--- config.mk ---
export PLATFORM = ihp-sg13g2
export DESIGN_NAME = fetch_pc_ctrl_flat
export DESIGN_NICKNAME = d
export VERILOG_FILES = /design/src/rtl/fetch_pc_ctrl_if.sv /design/src/rtl/fetch_pc_ctrl.sv /design/src/flat_wrapper.sv
export SDC_FILE = /design/constraint.sdc
export NUM_CORES = 1
export LEC_CHECK = 0
export ABC_AREA = 1
export BUFFER_PORTS_ARGS = -buffer_cell sg13g2_buf_1
export CAP_MARGIN = 10
export CELL_PAD_IN_SITES_DETAIL_PLACEMENT = 1
export CELL_PAD_IN_SITES_GLOBAL_PLACEMENT = 1
export CORE_MARGIN = 20
export CORE_UTILIZATION = 40
export CTS_BUF_LIST = sg13g2_buf_4
export CTS_CLUSTER_DIAMETER = 50
export CTS_CLUSTER_SIZE = 8
export DETAILED_ROUTE_END_ITERATION = 12
export PLACE_DENSITY_LB_ADDON = 0.1
export REMOVE_ABC_BUFFERS = 1
export SLEW_MARGIN = 10
export SYNTH_ARGS = -nofsm -noshare
export SYNTH_HDL_FRONTEND = slang
export SYNTH_SLANG_ARGS = --single-unit
export TNS_END_PERCENT = 30
--- constraint.sdc ---
create_clock -name clk -period 5.7 [get_ports clk]
set_input_delay 1.71 -clock clk [delete_from_list [all_inputs] [get_ports clk]]
set_output_delay 1.71 -clock clk [all_outputs]
set_load 0.02 [all_outputs]
--- src/rtl/fetch_pc_ctrl_if.sv ---
// Fetch-stage PC control bundle: D-stage redirect requests in, F-stage PC state out.
interface fetch_pc_ctrl_if #(
   parameter int unsigned IDX_W = 12
);
   logic             stall;
   logic             br_take;
   logic [15:0]      br_off;
   logic             j_take;
   logic [25:0]      j_idx;
   logic             jr_take;
   logic [31:0]      jr_addr;
   logic [31:0]      d_pc;
   logic [31:0]      pc;
   logic [IDX_W-1:0] im_idx;
   logic             f_valid;
   logic             fault;
   logic [31:0]      fault_pc;
   logic [31:0]      fetch_cnt;

   modport master (
      output stall, br_take, br_off, j_take, j_idx, jr_take, jr_addr, d_pc,
      input  pc, im_idx, f_valid, fault, fault_pc, fetch_cnt
   );

   modport slave (
      input  stall, br_take, br_off, j_take, j_idx, jr_take, jr_addr, d_pc,
      output pc, im_idx, f_valid, fault, fault_pc, fetch_cnt
   );
endinterface

--- src/rtl/fetch_pc_ctrl.sv ---
// Fetch-stage program counter: sequential advance, delay-slot redirects,
// stall hold and a sticky fault on illegal fetch targets.
module fetch_pc_ctrl #(
   parameter logic [31:0] PC_RESET = 32'h0000_3000,
   parameter int unsigned IM_WORDS = 4096,
   parameter int unsigned IDX_W    = 12
) (
   input  logic          clk,
   input  logic          rst,
   fetch_pc_ctrl_if.slave bus
);

   // 33-bit bound so a memory ending at the top of the address space still compares correctly
   localparam logic [32:0] PC_LIMIT = {1'b0, PC_RESET} + 33'(4 * IM_WORDS);

   typedef enum logic {
      RUN,
      FAULT
   } state_t;

   state_t      state_q, state_d;
   logic [31:0] pc_q, pc_d;
   logic [31:0] cnt_q, cnt_d;
   logic [31:0] fpc_q, fpc_d;

   logic [31:0] seq_d;
   logic [31:0] br_tgt;
   logic [31:0] j_tgt;
   logic [31:0] target;
   logic        illegal;

   assign seq_d  = bus.d_pc + 32'd4;
   assign br_tgt = seq_d + {{14{bus.br_off[15]}}, bus.br_off, 2'b00};
   assign j_tgt  = {seq_d[31:28], bus.j_idx, 2'b00};

   always_comb begin
      target = pc_q + 32'd4;
      if (bus.jr_take) begin
         target = bus.jr_addr;
      end else if (bus.j_take) begin
         target = j_tgt;
      end else if (bus.br_take) begin
         target = br_tgt;
      end
   end

   assign illegal = (target[1:0] != 2'b00) ||
                    (target < PC_RESET) ||
                    ({1'b0, target} >= PC_LIMIT);

   always_ff @(posedge clk) begin
      if (rst) begin
         state_q <= RUN;
         pc_q    <= PC_RESET;
         cnt_q   <= '0;
         fpc_q   <= '0;
      end else begin
         state_q <= state_d;
         pc_q    <= pc_d;
         cnt_q   <= cnt_d;
         fpc_q   <= fpc_d;
      end
   end

   // Stalled cycles skip the legality check entirely; the redirect is re-presented later
   always_comb begin
      state_d = state_q;
      pc_d    = pc_q;
      cnt_d   = cnt_q;
      fpc_d   = fpc_q;
      unique case (state_q)
         RUN: begin
            if (!bus.stall) begin
               if (illegal) begin
                  state_d = FAULT;
                  fpc_d   = target;
               end else begin
                  pc_d  = target;
                  cnt_d = cnt_q + 32'd1;
               end
            end
         end
         FAULT: begin
         end
         default: state_d = FAULT;
      endcase
   end

   assign bus.pc        = pc_q;
   assign bus.im_idx    = IDX_W'((pc_q - PC_RESET) >> 2);
   assign bus.f_valid   = (state_q == RUN);
   assign bus.fault     = (state_q == FAULT);
   assign bus.fault_pc  = fpc_q;
   assign bus.fetch_cnt = cnt_q;

endmodule

--- src/flat_wrapper.sv ---
// flat-port wrapper written by rule: the top's interface ports become plain ports
module fetch_pc_ctrl_flat 
#(
   parameter logic [31:0] PC_RESET = 32'h0000_3000,
   parameter int unsigned IM_WORDS = 4096,
   parameter int unsigned IDX_W    = 12
)
  (clk, rst, bus_stall, bus_br_take, bus_br_off, bus_j_take, bus_j_idx, bus_jr_take, bus_jr_addr, bus_d_pc, bus_pc, bus_im_idx, bus_f_valid, bus_fault, bus_fault_pc, bus_fetch_cnt);
  fetch_pc_ctrl_if #(.IDX_W(IDX_W)) bus_i ();
  input  logic clk;
  input  logic rst;
  input wire logic [$bits(bus_i.stall)-1:0] bus_stall;
  input wire logic [$bits(bus_i.br_take)-1:0] bus_br_take;
  input wire logic [$bits(bus_i.br_off)-1:0] bus_br_off;
  input wire logic [$bits(bus_i.j_take)-1:0] bus_j_take;
  input wire logic [$bits(bus_i.j_idx)-1:0] bus_j_idx;
  input wire logic [$bits(bus_i.jr_take)-1:0] bus_jr_take;
  input wire logic [$bits(bus_i.jr_addr)-1:0] bus_jr_addr;
  input wire logic [$bits(bus_i.d_pc)-1:0] bus_d_pc;
  output wire logic [$bits(bus_i.pc)-1:0] bus_pc;
  output wire logic [$bits(bus_i.im_idx)-1:0] bus_im_idx;
  output wire logic [$bits(bus_i.f_valid)-1:0] bus_f_valid;
  output wire logic [$bits(bus_i.fault)-1:0] bus_fault;
  output wire logic [$bits(bus_i.fault_pc)-1:0] bus_fault_pc;
  output wire logic [$bits(bus_i.fetch_cnt)-1:0] bus_fetch_cnt;
  assign bus_i.stall = bus_stall;
  assign bus_i.br_take = bus_br_take;
  assign bus_i.br_off = bus_br_off;
  assign bus_i.j_take = bus_j_take;
  assign bus_i.j_idx = bus_j_idx;
  assign bus_i.jr_take = bus_jr_take;
  assign bus_i.jr_addr = bus_jr_addr;
  assign bus_i.d_pc = bus_d_pc;
  assign bus_pc = bus_i.pc;
  assign bus_im_idx = bus_i.im_idx;
  assign bus_f_valid = bus_i.f_valid;
  assign bus_fault = bus_i.fault;
  assign bus_fault_pc = bus_i.fault_pc;
  assign bus_fetch_cnt = bus_i.fetch_cnt;
  fetch_pc_ctrl #(.PC_RESET(PC_RESET), .IM_WORDS(IM_WORDS), .IDX_W(IDX_W)) u_core (.clk(clk), .rst(rst), .bus(bus_i));
endmodule
---- Word level (Yosys, flattened, before mapping) ----
Index checks and enable logic that the tools add are counted.
storage, ports and cells
  flip-flop bits (word level) ............. 97
  word-level logic and storage cells ...... 25
  output and inout port bits .............. 110
  bits of input ports ..................... 112
cells by class
  bitwise operators ....................... 3
  magnitude comparators ................... 2
  reductions and logical operators ........ 5
  mux-type cells .......................... 6
  add/sub/neg operators ................... 5
operators by type and width
  operator                                                number
  two-way mux 32 bit                                      3
  adder 32 x 3 -> 32 bit (second input constant)          2
  adder 32 x 1 -> 32 bit (second input constant)          1
  adder 32 bit                                            1
  >= comparator 32 x 15 -> 1 bit (second input constant)  1
  < comparator 32 x 14 -> 1 bit (second input constant)   1
  subtractor 14 bit (second input constant)               1
  AND reduction 3 bit                                     2
  two-way mux 1 bit                                       3
  inverter 1 bit                                          3
  logical OR 1 bit                                        2
  nonzero test 2 bit                                      1

---- Longest topological paths before layout ----
Gate-level depths: netlist of run 1.
  word-level depth ........................ 11
  gate-level depth with buffers ........... 46
  mapped depth without buffers ............ 44

---- Worst setup path after synthesis of run 1 ----
OpenSTA, ideal clock, no wires.
  path type ............................... input-to-reg
  from .................................... input port bus_d_pc[4]
  to ...................................... register u_core.pc_q[13] (netlist: u_core.bus.pc[13])
  setup time .............................. 125 ps
  setup slack ............................. 449 ps
  path buffers ............................ 3
  arrival ................................. 5,126 ps
  stages .................................. 38
  required time ........................... 5,575 ps
  cell sequence ........................... nand3_1 -> nor2_2 -> nand3_1 -> nand3b_1 -> nor2_2 -> nand3_1 -> nand2b_1 -> nor2b_2 -> nand4_1 -> nor2_2 -> nand2_2 -> nor2_2 -> nand3_1 -> nand2b_2 -> nor2_2 -> nand4_1 -> xnor2_1 -> xnor2_1 -> [2 not listed] -> nand2_1 -> nand2_1 -> nand2_1 -> nand3_1 -> nand2_1 -> nand2_1 -> nand2_2 -> nor2_2 -> nand2_1 -> nor2_2 -> nand2_2 -> nor2b_2 -> nand3_1 -> buf_4 -> buf_8 -> buf_16 -> nand2_2 -> nand3_1
between the ends
  word-level cells in the longest chain between the ends .. 10
  elaborated cells between the ends (all ways) .. 11
  classes of those cells .................. add/sub: 2; order compare: 2; mux: 3; bitwise: 1; reduce/logical: 3
RTL lines
  what                                  RTL line             source
  start, declared                       flat_wrapper.sv:19   input wire logic [$bits(bus_i.d_pc)-1:0] bus_d_pc;
  adder 32 x 3 -> 32 bit *              fetch_pc_ctrl.sv:32  assign seq_d = bus.d_pc + 32'd4;
  adder 32 bit                          fetch_pc_ctrl.sv:33  assign br_tgt = seq_d + {{14{bus.br_off[15]}}, bus.br_off, 2'b00};
  two-way mux 32 bit                    fetch_pc_ctrl.sv:42  end else if (bus.br_take) begin
  two-way mux 32 bit *                  fetch_pc_ctrl.sv:40  end else if (bus.j_take) begin
  two-way mux 32 bit *                  fetch_pc_ctrl.sv:38  if (bus.jr_take) begin
  < comparator 32 x 14 -> 1 bit         fetch_pc_ctrl.sv:48  (target < PC_RESET) ||
  logical OR 1 bit                      fetch_pc_ctrl.sv:47  assign illegal = (target[1:0] != 2'b00) ||
  logical OR 1 bit                      fetch_pc_ctrl.sv:48
  inverter 1 bit (no source line)       -
  AND reduction 3 bit (no source line)  -
  end signal, assigned                  fetch_pc_ctrl.sv:59  pc_q <= pc_d;
  end, declared                         fetch_pc_ctrl.sv:22  logic [31:0] pc_q, pc_d;
Every way passes the cells marked *; elsewhere a longest branch is shown, timed or not.
A chain may end at the register's enable or synchronous reset.

---- Worst setup path after layout of run 1 ----
  from .................................... input port bus_d_pc[2]
  to ...................................... register u_core.cnt_q[3] (netlist: u_core.bus.fetch_cnt[3])
between the ends
  word-level cells in the longest chain between the ends .. 10
  elaborated cells between the ends (all ways) .. 11
  classes of those cells .................. add/sub: 2; order compare: 2; mux: 3; bitwise: 1; reduce/logical: 3
RTL lines
  what                                    RTL line             source
  adder 32 x 3 -> 32 bit *                fetch_pc_ctrl.sv:32
  adder 32 bit                            fetch_pc_ctrl.sv:33
  two-way mux 32 bit                      fetch_pc_ctrl.sv:42
  two-way mux 32 bit *                    fetch_pc_ctrl.sv:40
  two-way mux 32 bit *                    fetch_pc_ctrl.sv:38
  < comparator 32 x 14 -> 1 bit           fetch_pc_ctrl.sv:48
  logical OR 1 bit                        fetch_pc_ctrl.sv:47
  logical OR 1 bit *                      fetch_pc_ctrl.sv:48
  inverter 1 bit (no source line) *       -
  AND reduction 3 bit (no source line) *  -
  end signal, assigned                    fetch_pc_ctrl.sv:60  cnt_q <= cnt_d;
  end, declared                           fetch_pc_ctrl.sv:23  logic [31:0] cnt_q, cnt_d;
Marked as above.

==> results.yml, run 1 <==
run_status:
  outcome: "complete, but fails checks"
  violations: "fanout limit"
timing:
  finalCritPeriodShare_pct: 95.0
  setup_tns_ns: 0
  relSlewSlack_pct: 82.3
  min_period_ns: 5.41
  finalHoldViolations: 0
  fanout_violations: 1
  slew_violations: 0
  finClkSkew_ns: 0.0143
  tightest_slew_ns: 0.445
  setup_violations: 0
  rsz0062_at_grt: "true"
  fmax_mhz: 185
  hold_slack_ns: 0.290
route:
  ant_nets: 0
  drc: 0
  vias: 8339
  first_pass_iters: 4
  wl_metal2_um: 20800
  drt_first_iter_violations: 304
  wl_um: 40200
  viasPerCell: 5.29
  top_layer_used: "Metal4"
  metal3_length_um: 18500
  post_drt_wl_per_cell_um: 25.5
  wl_metal4_um: 820
placed_design:
  gp_congestion: 0.545
  port_buffers: 221
  hpwl_um: 33500
clock_tree:
  cts_max_path_buffers: 2
  clkSinkCount: 97
  clk_pin_slew_ns: 0.06
  clock_latency_ns: 0.31
  htree_levels: 4
  clock-root-buffer: "buf_4"
  numCtsBuffers: 17
  cts_tree: "done"
floorplanning:
  die_h_um: 229
  tap_cells: 0
  std_cell_rows: 49
  core-area_sq_mm: 0.0349
  die_w_um: 229
  pin_count: 222
  start_util_pct: 40.8
  die_area_sq_mm: 0.0522
yosys:
  ys_warn_count: 1
  netlist_area_sq_mm: 0.0142
  ys_seq_area_share_pct: 33.4
  synth_area_leaders: "dfrbpq_1 33%, nand2_1 12%, a21oi_1 8.1%, nand3_1 7.7%, nor2_1 6.9%"
  synthCells: 1170
  synth_flop_cell: "dfrbpq_1"
  synth_top_area_share_pct: 33.4
  ys_types: 34
  yosys.area.top_type: "dfrbpq_1"
  syn_area_per_cell_sq_um: 12.2
  ys_ff_latch: 97
worst_setup_path:
  worst_setup_path_end_kind: "flop"
  slowest_stage: "nand3b_1"
  cp-start-kind: "input pin"
  worstPathRequired_ns: 5.89
  critPathMaxStageDelay_ns: 0.18
  arrival_ns: 5.60
  critPathMaxFanout: 8
  crit_type: "input pin to flop"
layout:
  multi_input_area_sq_mm: 0.00805
  final-seq-area_sq_mm: 0.00475
  n_antenna_cell: 0
  nets: 1674
  fill_cells: 2761
  drive_gt1_share_pct: 7.37
  synthToLayoutAreaGrowth_pct: 21.4
global_route:
  antenna_found_initial: 0
  grt_pass1_vias: 8822
  grt_pass1_wl_um: 60700
  grt_use_total_pct: 10.1
  grt_max_degree: 17
  grt_overflow_total: 0
power_and_ir_drop:
  p_leak_nw: 987
  p_per_area_mw_per_mm2: 86.0
  ir_drop_v: 0.00316
worst_hold_path:
  min_path_type: "flop to flop"
flow_run:
  drv_cap: 0
## layer usage
layer | vias up | track usage (%)
Metal4 | 0 | 0
Metal3 | 96 | 16.8
Metal5 | - | 0
Metal2 | 3732 | 24.6
Metal1 | 4511 | -
## path summary, 6_finish.rpt
| path | slack [ns] | depth (start not counted) | startpoint | endpoint |
|---|---|---|---|---|
| max | 0.29 | 37 | bus_d_pc[2] | u_core.bus.fetch_cnt[3] |
| min | 0.29 | 2 | u_core.bus.fault_pc[2] | u_core.bus.fault_pc[2] |
| max reg2reg | 1.29 | 47 | u_core.bus.pc[2] | u_core.bus.fetch_cnt[3] |
| min reg2reg | 0.29 | 2 | u_core.bus.fault_pc[2] | u_core.bus.fault_pc[2] |
## worst max-delay path, delay by kind of cell
kind                   cells  cell delay [ns]
AO/OA/AOI/OAI              1             0.12
XOR/XNOR                   2             0.32
buffers and inverters      6             0.54
AND/OR/NAND/NOR           28             2.92
## stage by stage
stage	power (W)	cell area, sq um	std cells	setup slack (ns)	util (%)
floorplan	0.00110	14100	1195	-0.698	-
global placement	0.00119	16400	1510	-0.167	47.1
detailed placement	0.00119	16400	1510	-0.285	47.1
CTS	0.00149	16700	1542	0.0247	48.0
global route	0.00155	17300	1575	-0.0779	49.5
finish	0.00148	17300	1575	0.286	49.5
## repair_timing
item                                   in CTS  in global routing
setup endpoints to repair                   0                 97
hold buffers                                0                  0
endpoints found under the hold margin       0                  0
setup buffers                               0                 33
gates resized for setup                     0                 55
## synth_stat cells, drive strengths merged (6+ instances only)
master,instances
a22oi,10
xnor2,66
a21oi,129
nor2,155
buf,71
o21ai,41
dfrbpq,97
and2,6
nor2b,31
nand3,121
xor2,17
nand4,7
inv,116
nor3,25
nand2b,17
nand2,252
## kinds of logic after synthesis
kind of cell,synth area share [%]
xor gates and xnor gates,8.48
and+or+nand+nor,35.9
other,0.0511
DFF,33.4
AOI/OAI and AO/OA,11.8
buffers and inverters,10.4
## final cells by class
cell class | instances | area share [%]
inverter | 116 | 3.78
tie | 97 | 4.08
sequential | 97 | 27.5
timing repair buffer | 348 | 16.0
clock inverter | 15 | 0.473
clock buffer | 17 | 1.43
multi-input combinational | 885 | 46.7
## registers in the layout, summed over array words and instances, names as in the netlist
name                  flops
u_core.bus.fault          1
u_core.bus.fault_pc      32
u_core.bus.fetch_cnt     32
u_core.bus.pc            32
## placed cells by master (no fill, tap or decap), types with 2 or more instances in the layout
master and count:
nand2b_1 15, nor2_1 131, nand2b_2 2, xnor2_1 66, tiehi 97, nand2_1 232, nor2_2 24, nor2b_2 9
and2_1 6, buf_4 26, nor3_1 23, nand2_2 20, inv_1 125, a21oi_2 5, o21ai_1 41, buf_1 318
nor3_2 2, inv_2 5, nand3b_1 2, nand4_1 7, buf_2 13, and3_1 3, nor2b_1 22, a21oi_1 124
a22oi_1 10, dfrbpq_1 97, nand3_1 121, buf_8 7, xor2_1 17
## where the power goes
group | switching (W) | total (W) | internal, W
combinational | 0.000159 | 0.000246 | 0.0000869
sequential | 0.00000628 | 0.000939 | 0.000932
clock | 0.000182 | 0.000300 | 0.000118
Note: power is estimated with default switching activity, not from simulation.
==> run 2: changes to the inputs <==
--- a/config.mk
+++ b/config.mk
@@ -16,7 +16,7 @@
 export CTS_CLUSTER_DIAMETER = 50
 export CTS_CLUSTER_SIZE = 8
 export DETAILED_ROUTE_END_ITERATION = 12
-export PLACE_DENSITY_LB_ADDON = 0.1
+export PLACE_DENSITY = 0.91
 export REMOVE_ABC_BUFFERS = 1
 export SLEW_MARGIN = 10
 export SYNTH_ARGS = -nofsm -noshare
==> results.yml, run 2 (synthesized netlist as in run 1, its figures left out) <==
power_and_ir_drop:
  p_sw_w: 0.000331
  ir_drop_v: 0.00427
  combPwrFrac_pct: 16.5
  sw_frac_of_total_pct: 22.6
  seqPwrFrac_pct: 64.0
  p_total_w: 0.00147
  clkPwrFrac_pct: 19.5
  p_int_w: 0.00113
  p_leak_nw: 980
  p_per_area_mw_per_mm2: 86.2
floorplanning:
  die_h_um: 229
  start_util_pct: 40.8
  pin_count: 222
  die_w_um: 229
  die_area_sq_mm: 0.0522
  tap_cells: 0
  core-area_sq_mm: 0.0349
  std_cell_rows: 49
placed_design:
  post-place-ws_ns: -0.217
  gp_congestion: 0.533
  dp.cells: 1513
  hpwl_um: 33700
  port_buffers: 221
layout:
  nets: 1665
  drive_gt1_share_pct: 5.49
  synthToLayoutAreaGrowth_pct: 19.7
  n_antenna_cell: 0
  final_cell_mix: "322 x buf_1, 238 x nand2_1, 134 x nor2_1"
  final_common_cell: "buf_1"
  fill_cells: 2827
  final_cell_count_no_fill: 1566
timing:
  setup_violations: 0
  worst_slack_ns: 0.242
  finClkSkew_ns: 0.00987
  finalCritPeriodShare_pct: 95.8
  min_period_ns: 5.46
  fanout_violations: 1
  finalHoldViolations: 0
  setup_tns_ns: 0
  relSlewSlack_pct: 87.3
  tightest_slew_ns: 0.318
  slew_violations: 0
  fmax_mhz: 183
worst_setup_path:
  cp-start-kind: "input pin"
  worstPathRequired_ns: 5.88
  arrival_ns: 5.64
  critPathMaxFanout: 8
  critPathMaxStageDelay_ns: 0.22
  slowest_stage: "xnor2_1"
  crit_type: "input pin to flop"
  crit_top_cell: "nand3_1"
  worst_setup_path_end_kind: "flop"
route:
  viasPerCell: 5.36
  drc: 0
  drt_first_iter_violations: 342
  ant_nets: 0
  post_drt_wl_per_cell_um: 25.5
  wl_um: 39900
  first_pass_iters: 5
  vias: 8400
global_route:
  grt_pass1_vias: 8674
  grt_overflow_total: 0
  grt_max_degree: 17
  grt_pass1_wl_um: 60500
  antenna_found_initial: 0
  grt_use_total_pct: 10.0
clock_tree:
  numCtsBuffers: 17
  clkSinkCount: 97
  cts_tree: "done"
  clock_latency_ns: 0.31
  hold_buffers: 0
  cts_max_path_buffers: 2
  clock-root-buffer: "buf_4"
  htree_levels: 4
  clk_pin_slew_ns: 0.05
worst_hold_path:
  min_path_type: "flop to flop"
run_status:
  violations: "fanout limit"
  outcome: "complete, but fails checks"
flow_run:
  drv_cap: 0
run 2: through the flow:
| stage | cell area [sq um] | hold WS (ns) | utilization (%) |
|---|---|---|---|
| floorplan | 14100 | 0.326 | - |
| global placement | 16400 | 0.276 | 47.1 |
| detailed placement | 16400 | 0.281 | 47.1 |
| CTS | 16700 | 0.296 | 48.1 |
| global route | 17000 | 0.307 | 48.8 |
| finish | 17000 | 0.292 | 48.8 |
run 2: per-layer routing:
layer,wire length [um],up-vias,global-route usage (%)
Metal1,-,4496,-
Metal2,22500,3758,26.9
Metal3,16200,146,14.4
Metal4,1140,0,0.296
Metal5,0,-,0
run 2: what timing repair did:
| action | 4_1_cts | 5_1_grt |
|---|---|---|
| setup endpoints to repair | 0 | 93 |
| setup buffers | 0 | 21 |
| hold endpoints to repair | 0 | 0 |
| gates resized for setup | 0 | 20 |
run 2: power by group through the flow:
stage / Sequential [W] / Clock [W] / Combinational (W)
after floorplan: 0.000961 / 0 / 0.000135
after global placement: 0.000952 / 0 / 0.000228
after detailed placement: 0.000953 / 0 / 0.000236
after CTS: 0.000938 / 0.000297 / 0.000238
after global routing: 0.000938 / 0.000321 / 0.000271
final: 0.000939 / 0.000287 / 0.000241
run 2: final timing paths:
path / cells past startpoint / start / end / slack (ns)
setup / recovery: 38 / bus_d_pc[3] / u_core.bus.fetch_cnt[7] / 0.24
hold reg to reg: 2 / u_core.bus.fault_pc[14] / u_core.bus.fault_pc[14] / 0.29
hold / removal: 2 / u_core.bus.fault_pc[14] / u_core.bus.fault_pc[14] / 0.29
setup reg to reg: 47 / u_core.bus.pc[3] / u_core.bus.fetch_cnt[7] / 1.16
run 2: area by class of cell:
| type | count | area, sq um | share of cell area (%) |
|---|---|---|---|
| clock buffers | 17 | 247 | 1.45 |
| clock inverters | 15 | 81.6 | 0.480 |
| inverters | 116 | 640 | 3.77 |
| multi-input cells | 885 | 7990 | 47.0 |
| flip-flops and latches | 97 | 4750 | 27.9 |
| tie cells | 97 | 704 | 4.14 |
| repair buffers | 339 | 2590 | 15.2 |
run 2: worst max-delay path: cells and delay by family:
family	cells	cell delay [ns]
AO/OA/AOI/OAI	2	0.18
XOR/XNOR	1	0.22
buffers and inverters	10	0.95
AND/OR/NAND/NOR	25	2.58
